File: config.mk
export PLATFORM = ihp-sg13g2
export DESIGN_NAME = afisaj_multiplexat
export DESIGN_NICKNAME = d
export VERILOG_FILES = /design/src/rtl/afisaj_pkg.sv /design/src/rtl/decod_bcd_7seg.sv /design/src/rtl/afisaj_multiplexat.sv
export SDC_FILE = /design/constraint.sdc
export NUM_CORES = 1
export LEC_CHECK = 0
export BUFFER_PORTS_ARGS = -buffer_cell sg13g2_buf_2
export CAP_MARGIN = 20
export CORE_MARGIN = 20
export CORE_UTILIZATION = 58
export CTS_CLUSTER_DIAMETER = 120
export DETAILED_ROUTE_END_ITERATION = 8
export PLACE_DENSITY = 0.91
export RECOVER_POWER = 100
export SYNTH_ARGS = -nofsm -noshare
export SYNTH_HDL_FRONTEND = slang
export SYNTH_HIERARCHICAL = 1
export SYNTH_SLANG_ARGS = --single-unit
export TNS_END_PERCENT = 5
File: constraint.sdc
create_clock -name clk -period 3.7 [get_ports clk]
set_clock_uncertainty 0.1 [all_clocks]
set_input_delay 0.37 -clock clk [delete_from_list [all_inputs] [get_ports clk]]
set_output_delay 0.37 -clock clk [all_outputs]
set_load 0.005 [all_outputs]
File: src/rtl/afisaj_pkg.sv
// rtl/afisaj_pkg.sv - shared segment patterns and slot indices for the multiplexed display
package afisaj_pkg;

  // Active-high {g,f,e,d,c,b,a}
  localparam logic [6:0] SEG_0     = 7'h3F;
  localparam logic [6:0] SEG_1     = 7'h06;
  localparam logic [6:0] SEG_2     = 7'h5B;
  localparam logic [6:0] SEG_3     = 7'h4F;
  localparam logic [6:0] SEG_4     = 7'h66;
  localparam logic [6:0] SEG_5     = 7'h6D;
  localparam logic [6:0] SEG_6     = 7'h7D;
  localparam logic [6:0] SEG_7     = 7'h07;
  localparam logic [6:0] SEG_8     = 7'h7F;
  localparam logic [6:0] SEG_9     = 7'h6F;
  localparam logic [6:0] SEG_MINUS = 7'h40;

  localparam logic [1:0] IDX_U = 2'd0;
  localparam logic [1:0] IDX_Z = 2'd1;
  localparam logic [1:0] IDX_S = 2'd2;
  localparam logic [1:0] IDX_M = 2'd3;

endpackage

File: src/rtl/decod_bcd_7seg.sv
// rtl/decod_bcd_7seg.sv - BCD to active-high 7-segment decoder, non-BCD codes show a dash
module decod_bcd_7seg
  import afisaj_pkg::*;
(
  input  logic [3:0] i_bcd,
  output logic [6:0] o_seg
);

  always_comb begin
    o_seg = SEG_MINUS;
    case (i_bcd)
      4'd0: o_seg = SEG_0;
      4'd1: o_seg = SEG_1;
      4'd2: o_seg = SEG_2;
      4'd3: o_seg = SEG_3;
      4'd4: o_seg = SEG_4;
      4'd5: o_seg = SEG_5;
      4'd6: o_seg = SEG_6;
      4'd7: o_seg = SEG_7;
      4'd8: o_seg = SEG_8;
      4'd9: o_seg = SEG_9;
      default: o_seg = SEG_MINUS;
    endcase
  end

endmodule

File: src/rtl/afisaj_multiplexat.sv
// rtl/afisaj_multiplexat.sv - 4-digit multiplexed 7-segment driver with per-frame snapshot and blanking
module afisaj_multiplexat
  import afisaj_pkg::*;
#(
  parameter int DIV           = 2500,
  parameter int GARDA         = 2,
  parameter int SEG_ACTIV_JOS = 1,
  parameter int AN_ACTIV_JOS  = 1,
  parameter int BLANK_ZERO    = 1
) (
  input  logic       clk,
  input  logic       clr,
  input  logic [3:0] mii,
  input  logic [3:0] sute,
  input  logic [3:0] zeci,
  input  logic [3:0] unitati,
  input  logic       en,
  output logic [6:0] seg,
  output logic [3:0] an,
  output logic       cadru
);

  localparam int              CW      = (DIV <= 2) ? 1 : $clog2(DIV);
  localparam logic [CW-1:0]   CNT_MAX = CW'(DIV - 1);
  localparam logic [3:0]      AN_OFF  = (AN_ACTIV_JOS != 0) ? 4'hF : 4'h0;
  localparam logic [6:0]      SEG_OFF = (SEG_ACTIV_JOS != 0) ? 7'h7F : 7'h00;

  logic [CW-1:0] r_cnt;
  logic [1:0]    r_idx;
  logic [3:0]    r_snap_m, r_snap_s, r_snap_z, r_snap_u;
  logic          r_prim;
  logic          r_cadru;
  logic [3:0]    r_an;
  logic [6:0]    r_seg;

  logic       w_tick;
  logic       w_load;
  logic [3:0] w_digit;
  logic [6:0] w_seg_raw;
  logic       w_blank;
  logic       w_show;
  logic [3:0] w_an_act;

  assign w_tick = (r_cnt == CNT_MAX);
  assign w_load = r_prim | (w_tick & (r_idx == IDX_M));

  always_comb begin
    w_digit = r_snap_u;
    case (r_idx)
      IDX_U: w_digit = r_snap_u;
      IDX_Z: w_digit = r_snap_z;
      IDX_S: w_digit = r_snap_s;
      IDX_M: w_digit = r_snap_m;
      default: w_digit = r_snap_u;
    endcase
  end

  // A slot is blank only when it and every more significant digit are zero.
  always_comb begin
    w_blank = 1'b0;
    if (BLANK_ZERO != 0) begin
      case (r_idx)
        IDX_M: w_blank = (r_snap_m == 4'd0);
        IDX_S: w_blank = (r_snap_m == 4'd0) && (r_snap_s == 4'd0);
        IDX_Z: w_blank = (r_snap_m == 4'd0) && (r_snap_s == 4'd0) && (r_snap_z == 4'd0);
        default: w_blank = 1'b0;
      endcase
    end
  end

  decod_bcd_7seg u_decod (
    .i_bcd (w_digit),
    .o_seg (w_seg_raw)
  );

  assign w_show   = en && (int'(r_cnt) >= GARDA) && !w_blank;
  assign w_an_act = 4'b0001 << r_idx;

  always_ff @(posedge clk) begin
    if (!clr) begin
      r_cnt    <= '0;
      r_idx    <= IDX_U;
      r_snap_m <= 4'd0;
      r_snap_s <= 4'd0;
      r_snap_z <= 4'd0;
      r_snap_u <= 4'd0;
      r_prim   <= 1'b1;
      r_cadru  <= 1'b0;
      r_an     <= AN_OFF;
      r_seg    <= SEG_OFF;
    end else begin
      r_cnt <= w_tick ? '0 : r_cnt + CW'(1);
      if (w_tick) r_idx <= r_idx + 2'd1;

      r_cadru <= w_load;
      if (w_load) begin
        r_snap_m <= mii;
        r_snap_s <= sute;
        r_snap_z <= zeci;
        r_snap_u <= unitati;
        r_prim   <= 1'b0;
      end

      if (w_show) begin
        r_an  <= (AN_ACTIV_JOS != 0) ? ~w_an_act : w_an_act;
        r_seg <= (SEG_ACTIV_JOS != 0) ? ~w_seg_raw : w_seg_raw;
      end else begin
        r_an  <= AN_OFF;
        r_seg <= SEG_OFF;
      end
    end
  end

  assign seg   = r_seg;
  assign an    = r_an;
  assign cadru = r_cadru;

endmodule

==> impl_metrics.csv, run 1 <==
group,metric,value,unit
run_status,status,"finished, final reports clean",
yosys,synth_comb_area_leader,"simple AND/OR/NAND/NOR gates",
sta,period_needed,1.67,ns
yosys,yosys_warnings,4,
global_routing,grt_max_degree,9,
worst_setup_path,startpoint_type,"register",
yosys,synth_compound_area_share,4.62,%
drt,vias_per_cell,5.22,
cells_and_area,final_cells,294,
yosys,syn_avg_cell_area,19.4,sq um
worst_setup_path,cp-end-kind,"register",
placement,placed_cells,280,
placement,dp_hpwl,4800,microns
yosys,ys_seq_area_share,53.1,%
worst_setup_path,crit_type,"reg2reg",
sta,clock.fmax,0.600,GHz
floorplan,tap-cell-count,0,
drt,first_pass_iters,4,
cells_and_area,finalNetCount,310,
global_routing,antenna_found_initial,0,
drt,drc,0,
yosys,synthXorXnorAreaFrac,4.75,%
placement,gp_congestion,0.517,
power,p_leak,141,nW
cells_and_area,drive_above_1_share,12.2,%
yosys,synth_mux_area_share,12.0,%
power,p_clk_share,21.6,%
yosys,synth_seq_cells,43,
sta,min_period_over_period,45.1,%
yosys,syn_area,3970,sq um
worst_setup_path,r2r_slack,2.03,ns
drt,drt-total-wl,5970,microns
floorplan,rows,21,
sta,tightest_slew,0.410,ns
worst_setup_path,cp.arrival,1.67,ns
sta,drv_fanout,0,
cts,clkSinkCount,43,
sta,setup_viol,0,
cts,cts-root-buf,"buf_4",
global_routing,grt_pass1_vias,1597,
floorplan,dieArea,15100,sq um
yosys,syn_inst,205,
cts,cts_hold_buf,0,
cts,cts_setup_buffers,0,
cells_and_area,final_area,4640,sq um
cts,clk-insertion-delay-late,0.22,ns
global_routing,track_usage,5.76,%
sta,rsz0062_at_grt,"false",
worst_setup_path,path_max_fanout,8,
placement,io_buffers,30,
placement,placed_area,4520,sq um
drt,wire_per_inst,20.3,microns
cts,cts-resized-gates,0,
cells_and_area,diodes,0,
floorplan,ios,31,
drt,vias,1536,
sta,hold_violations,0,
yosys,synth_cell_types,31,
power,intPower,0.759,mW
run,max_cap_violations,0,
floorplan,start_util,60.6,%
cells_and_area,area_growth,16.8,%
worst_setup_path,regToRegEndpoint,"r_snap_u[2]$_SDFFE_PN0P_",
sta,slew_headroom,83.7,%
cts,clk_pin_slew,0.04,ns
floorplan,core,6550,sq um
global_routing,grt.overflow.total,0,
worst_setup_path,r2r_cells,5,
cts,cts_buffers,9,
cts,cts_tree,"built",
drt,drtIter0Drc,46,
power,ir_drop,0.00172,V
power,p_sw_share,15.5,%
min_path,hold_start,"r_idx[1]$_SDFFE_PN0P_",
cts,htree_levels,3,
power,power_density,194,nW/um^2
power,switchingPower,0.139,mW
min_path,min_path_type,"reg2reg",
sta,setup_tns,0,ns
sta,report.final.slew_viol_count,0,
min_path,holdPathEnd,"an[2]$_SDFF_PN1_",
cells_and_area,final_cell_mix,"43 x dfrbpq_1, 43 x tiehi, 33 x and2_1",
worst_setup_path,critical_path_required,3.71,ns
yosys,synth-simple-area-share,21.3,%
power,seqPwrFrac,71.3,%
floorplan,die_w,123,microns
worst_setup_path,r2r-start,"r_cnt[6]$_SDFF_PP0_",
power,pwr-share-comb,7.1,%
floorplan,die_height,123,microns
min_path,hold_path_depth,1,
drt,ant_nets,0,
cts,clock_path_buffers,2,
global_routing,grt_pass1_wl,9760,microns
[metal layers]
metal	up-vias	track usage, %	wire, microns
Metal1	866	-	-
Metal4	0	0.340	137
Metal5	-	0	0
Metal3	16	8.36	2440
Metal2	654	15.3	3390
[synthesized netlist by cell type]
cell / number / share of area (%)
tiehi: 1 / 0.18
inv_1: 6 / 0.82
nor4_2: 1 / 0.55
buf_1: 8 / 1.5
xor2_1: 3 / 1.1
or2_1: 1 / 0.23
or4_1: 4 / 1.5
buf_8: 3 / 1.8
a21oi_1: 3 / 0.69
nor2_1: 20 / 3.7
nor2b_1: 1 / 0.23
xnor2_1: 10 / 3.7
nand4_1: 1 / 0.27
nor2_2: 1 / 0.27
nand3_1: 5 / 1.1
nor3_1: 3 / 0.69
a22oi_1: 1 / 0.27
a221oi_1: 3 / 1.1
dfrbpq_1: 43 / 53
nand3b_1: 3 / 0.96
and2_1: 33 / 7.5
mux2_2: 8 / 4.0
nand2_1: 15 / 2.7
nor4_1: 4 / 1.1
nand2b_1: 1 / 0.23
a21oi_2: 1 / 0.37
o21ai_1: 4 / 0.91
mux2_1: 9 / 4.1
a21o_1: 4 / 1.3
mux4_1: 4 / 3.8
or2_2: 1 / 0.27
[registers in the layout, indices dropped and copies added (netlist names)]
name / flops
an: 4
cadru: 1
r_cnt: 12
r_idx: 2
r_prim: 1
r_snap_m: 4
r_snap_s: 4
r_snap_u: 4
r_snap_z: 4
seg: 7
[worst max path at each step]
stage	from	to	slack, ns
detailed placement	r_idx[0]$_SDFFE_PN0P_	seg[0]$_SDFF_PN1_	2.19
global placement	r_idx[0]$_SDFFE_PN0P_	seg[3]$_SDFF_PN1_	2.24
finish	r_cnt[6]$_SDFF_PP0_	r_snap_u[2]$_SDFFE_PN0P_	2.03
global route	r_cnt[6]$_SDFF_PP0_	r_snap_u[2]$_SDFFE_PN0P_	1.93
floorplan	r_idx[0]$_SDFFE_PN0P_	seg[3]$_SDFF_PN1_	2.39
CTS	r_idx[0]$_SDFFE_PN0P_	seg[0]$_SDFF_PN1_	2.17
[power by group through the flow]
stage | Combinational (mW) | Sequential (mW) | Clock, mW
floorplan | 0.0493 | 0.645 | 0
global placement | 0.0616 | 0.647 | 0
detailed placement | 0.0642 | 0.648 | 0
CTS | 0.0646 | 0.641 | 0.198
global route | 0.0720 | 0.641 | 0.216
finish | 0.0642 | 0.640 | 0.194
[through the flow]
stage	total power [mW]	hold WS (ns)	utilization, %	setup WS, ns
3_5_place_dp	0.712	0.211	69.0	2.19
4_1_cts	0.904	0.228	71.4	2.17
5_1_grt	0.929	0.252	70.8	1.93
3_3_place_gp	0.709	0.201	69.0	2.24
6_report	0.898	0.228	70.8	2.03
2_1_floorplan	0.694	0.195	-	2.39
[area by class of cell]
cell class,instances,area [sq um]
clock inverters,5,27.2
tie cells,43,312
clock buffers,9,131
flip-flops and latches,43,2110
repair buffers,44,350
fillers,307,1920
inverters,6,32.7
multi-input cells,144,1680
[cell families after synthesis]
group	after synthesis
XOR/XNOR	13
multiplexers	21
flip-flops	43
other	1
AND/OR/NAND/NOR	94
buffers and inverters	17
AO/OA/AOI/OAI	16
[worst max-delay path: stages (launching register included)]
cell      delay (ns)
dfrbpq_1        0.23
nand3_1         0.20
nor4_1          0.33
a21oi_1         0.27
buf_1           0.23
mux2_2          0.19
Power figures use the tool's default switching activity.
==> run 2: changes to the inputs <==
CORE_UTILIZATION = 52   (was 58)
PLACE_DENSITY = 0.87   (was 0.91)
clock period = 1.5 ns   (was 3.7 ns; I/O delays follow)
==> impl_metrics.csv, run 2 (synthesis results as in run 1) <==
group,metric,value,unit
floorplan,ios,31,
worst_setup_path,crit_start,"r_idx[0]$_SDFFE_PN0P_",
cts,cts_buffers,9,
drt,drtIter0Drc,128,
cells_and_area,finalNetCount,312,
drt,ant_nets,0,
cts,cts_hold_buf,0,
power,switchingPower,0.347,mW
worst_setup_path,path_max_fanout,7,
cts,cts-root-buf,"buf_4",
cells_and_area,drive_above_1_share,13.2,%
floorplan,rows,22,
power,seqPwrFrac,71.1,%
floorplan,core,7220,sq um
sta,slew_headroom,87.4,%
sta,drv_fanout,0,
cts,clk_pin_slew,0.05,ns
cells_and_area,largest_register_ffs,12,
cells_and_area,top_register,"r_cnt",
worst_setup_path,r2r-start,"r_idx[0]$_SDFFE_PN0P_",
worst_setup_path,cp.arrival,1.39,ns
floorplan,die_height,127,microns
drt,drc,0,
worst_setup_path,critical_path_required,1.50,ns
cts,clkSinkCount,43,
cells_and_area,multi_input_area,1690,sq um
floorplan,start_util,54.9,%
worst_setup_path,cp-end-kind,"register",
placement,placed_cells,282,
power,intPower,1.87,mW
run_status,status,"finished, final reports clean",
placement,dp_hpwl,4750,microns
cells_and_area,final_cells,296,
drt,vias,1550,
run,max_cap_violations,0,
power,pwr-share-comb,7.1,%
cts,cts_setup_buffers,0,
worst_setup_path,crit_type,"reg2reg",
cts,clock_path_buffers,2,
cts,cts-resized-gates,0,
power,p_sw_share,15.6,%
cts,htree_levels,3,
placement,gp_congestion,0.518,
global_routing,antenna_found_initial,0,
power,p_leak,180,nW
sta,clock.fmax,0.721,GHz
drt,first_pass_iters,4,
sta,report.final.slew_viol_count,0,
cells_and_area,fillers,372,
sta,min_period_over_period,92.4,%
floorplan,dieArea,16200,sq um
power,ir_drop,0.00539,V
power,power_density,475,nW/um^2
global_routing,grt_pass1_vias,1640,
placement,io_buffers,30,
sta,setup_viol,0,
sta,period_needed,1.39,ns
floorplan,die_w,127,microns
global_routing,grt_max_degree,9,
cells_and_area,diodes,0,
worst_setup_path,startpoint_type,"register",
drt,vias_per_cell,5.24,
cells_and_area,seq_area,2110,sq um
sta,hold_violations,0,
power,p_clk_share,21.8,%
min_path,hold_start,"mii[1]",
sta,rsz0062_at_grt,"false",
cells_and_area,area_growth,17.7,%
global_routing,grt.overflow.total,0,
sta,setup_tns,0,ns
cts,clk-insertion-delay-late,0.23,ns
global_routing,track_usage,5.58,%
drt,drt-total-wl,5950,microns
min_path,min_path_type,"in2reg",
floorplan,tap-cell-count,0,
cts,cts_tree,"built",
sta,tightest_slew,0.317,ns
cells_and_area,final_cell_mix,"43 x dfrbpq_1, 43 x tiehi, 33 x and2_1",
drt,wire_per_inst,20.1,microns
global_routing,grt_pass1_wl,9810,microns
run 2: power by group through the flow:
stage | clock, mW | combinational [mW] | sequential [mW]
after floorplan | 0 | 0.122 | 1.59
after detailed placement | 0 | 0.160 | 1.60
after CTS | 0.499 | 0.161 | 1.58
after global placement | 0 | 0.155 | 1.60
after global routing | 0.538 | 0.177 | 1.58
final | 0.483 | 0.157 | 1.58
run 2: layout make-up:
type	count	area share, %
sequential	43	45.1
tie	43	6.68
multi-input combinational	144	36.1
clock buffer	9	2.80
clock inverter	5	0.582
inverter	6	0.699
timing repair buffer	46	8.04
run 2: metrics by stage:
| step | utilization (%) | instance area [sq um] | power (mW) | hold WS (ns) | worst slack, ns |
|---|---|---|---|---|---|
| after floorplan | - | 4270 | 1.71 | 0.195 | 0.192 |
| after global placement | 63.0 | 4550 | 1.75 | 0.220 | 0.214 |
| after detailed placement | 63.0 | 4550 | 1.76 | 0.227 | 0.171 |
| after CTS | 65.2 | 4710 | 2.24 | 0.0623 | 0.150 |
| after global routing | 64.7 | 4670 | 2.30 | 0.0463 | 0.0361 |
| final | 64.7 | 4670 | 2.22 | 0.0705 | 0.114 |
run 2: worst max-delay path, cell delays in order (launching register included):
cell	delay, ns
dfrbpq_1	0.27
nand2_1	0.08
a21oi_1	0.07
a221oi_1	0.30
dlygate4sd2_1	0.34
nand2_1	0.10
run 2: final timing paths:
| path | slack (ns) | depth (start not counted) | end |
|---|---|---|---|
| hold / removal | 0.07 | 3 | r_snap_m[1]$_SDFFE_PN0P_ |
| setup reg to reg | 0.11 | 5 | seg[6]$_SDFF_PN1_ |
| hold reg to reg | 0.24 | 1 | r_cnt[0]$_SDFF_PP0_ |
| setup / recovery | 0.11 | 5 | seg[6]$_SDFF_PN1_ |
run 2: routing by layer:
layer / GRT usage, % / routed length (microns) / vias up
Metal1: - / - / 866
Metal2: 14.1 / 3210 / 658
Metal3: 8.77 / 2620 / 26
Metal4: 0.118 / 121 / 0
Metal5: 0 / 0 / -
==> run 3: changes to the inputs <==
CELL_PAD_IN_SITES_DETAIL_PLACEMENT = 2   (was unset)
CELL_PAD_IN_SITES_GLOBAL_PLACEMENT = 2   (was unset)
CORE_UTILIZATION = 36   (was 52)
PLACE_DENSITY = 0.78   (was 0.87)
SETUP_SLACK_MARGIN = 0.02   (was unset)
==> impl_metrics.csv, run 3 (synthesis results as in run 1) <==
group,metric,value,unit
run_status,status,"finished, final reports clean",
sta,period_needed,1.36,ns
sta,tightest_slew,0.244,ns
cells_and_area,fin_util,43.8,%
cts,clk_pin_slew,0.05,ns
cts,cts_tree,"built",
cells_and_area,largest_register_ffs,12,
drt,wl_metal2,3650,microns
global_routing,grt.overflow.total,0,
cells_and_area,diodes,0,
placement,dp_hpwl,5470,microns
power,ir_drop,0.00438,V
sta,clock.fmax,0.736,GHz
drt,drtIter0Drc,48,
placement,dp_worst_setup_slack,0.152,ns
global_routing,antenna_found_initial,0,
drt,drt-total-wl,6710,microns
cells_and_area,fillers,719,
cells_and_area,top_register,"r_cnt",
power,p_leak,383,nW
cts,cts_setup_buffers,0,
cells_and_area,drive_above_1_share,13.5,%
cells_and_area,seq_area,2110,sq um
worst_setup_path,path_max_fanout,7,
global_routing,grt_pass1_wl,11100,microns
floorplan,die_height,145,microns
global_routing,grt_pass1_vias,1736,
drt,ant_nets,0,
sta,hold_violations,0,
global_routing,track_usage,4.64,%
sta,setup_viol,0,
worst_setup_path,critical_path_required,1.51,ns
cells_and_area,final_cell_mix,"43 x dfrbpq_1, 43 x tiehi, 33 x and2_1",
floorplan,core,10700,sq um
run,max_cap_violations,0,
sta,timing.final.ws_setup,0.142,ns
placement,gp_congestion,0.507,
floorplan,start_util,37.2,%
placement,io_buffers,30,
cts,htree_levels,3,
cts,cts-resized-gates,0,
global_routing,grt_max_degree,9,
floorplan,dieArea,21000,sq um
power,power_density,477,nW/um^2
drt,wl_metal4,0,microns
sta,setup_tns,0,ns
worst_setup_path,cp.arrival,1.37,ns
drt,wire_per_inst,22.6,microns
drt,vias,1516,
sta,rsz0062_at_grt,"false",
min_path,min_path_type,"in2reg",
drt,dr_wl_metal3,3070,microns
cts,clk-insertion-delay-late,0.23,ns
cts,cts_buffers,9,
drt,first_pass_iters,3,
cells_and_area,multi_input_area,1690,sq um
sta,slew_headroom,90.3,%
power,total_power,2.23,mW
drt,vias_per_cell,5.10,
cells_and_area,area_growth,17.9,%
cts,cts_hold_buf,0,
floorplan,tap-cell-count,0,
drt,drc,0,
cts,cts-root-buf,"buf_4",
floorplan,die_w,145,microns
cts,clock_path_buffers,2,
cts,clkSinkCount,43,
sta,report.final.slew_viol_count,0,
floorplan,ios,31,
floorplan,rows,27,
cells_and_area,finalNetCount,313,
worst_setup_path,cp-end-kind,"register",
sta,drv_fanout,0,
worst_setup_path,crit_type,"reg2reg",
sta,min_period_over_period,90.6,%
worst_setup_path,startpoint_type,"register",
[run 3: changes by cell type in the layout (fill, tap and decap cells not counted), sizes merged]
cell         previous run  this run
buf                    54        56
dlygate4sd2             1         0
[run 3: final timing paths]
| path | startpoint | to | slack, ns | depth (start not counted) |
|---|---|---|---|---|
| worst min register to register | r_cnt[10]$_SDFF_PP0_ | r_cnt[10]$_SDFF_PP0_ | 0.24 | 2 |
| worst min-delay path | unitati[3] | r_snap_u[3]$_SDFFE_PN0P_ | 0.08 | 3 |
| worst max register to register | r_idx[0]$_SDFFE_PN0P_ | seg[3]$_SDFF_PN1_ | 0.14 | 5 |
| worst max-delay path | r_idx[0]$_SDFFE_PN0P_ | seg[3]$_SDFF_PN1_ | 0.14 | 5 |
[run 3: power breakdown]
group	switching [mW]	internal, mW	total, mW
Sequential	0.0202	1.56	1.58
Combinational	0.0767	0.0824	0.159
Clock	0.262	0.230	0.493
Total	0.359	1.87	2.23
[run 3: metrics by stage]
stage	area (sq um)	cells	hold WS (ns)
floorplan	4270	247	0.195
global placement	4550	283	0.227
detailed placement	4550	283	0.235
CTS	4700	297	0.0677
global route	4680	297	0.0545
finish	4680	297	0.0751
[run 3: layer usage]
layer | vias to the layer above | global-route usage (%) | share of wire, %
Metal1 | 871 | - | -
Metal2 | 645 | 11.6 | 54
Metal3 | 0 | 7.49 | 46
Metal4 | 0 | 0 | 0
Metal5 | - | 0 | 0
[run 3: worst max-delay path, stage by stage (launching register included)]
cell and delay [ns]:
dfrbpq_1 0.33, mux4_1 0.38, buf_1 0.13, o21ai_1 0.14
a221oi_1 0.11, nand2_1 0.04
[run 3: final cells by class]
| class | count | area share, % |
|---|---|---|
| Timing Repair Buffer | 47 | 8.03 |
| Sequential cell | 43 | 45.0 |
| Multi-Input combinational cell | 144 | 36.2 |
| Inverter | 6 | 0.698 |
| Tie cell | 43 | 6.67 |
| Clock inverter | 5 | 0.582 |
| Clock buffer | 9 | 2.79 |
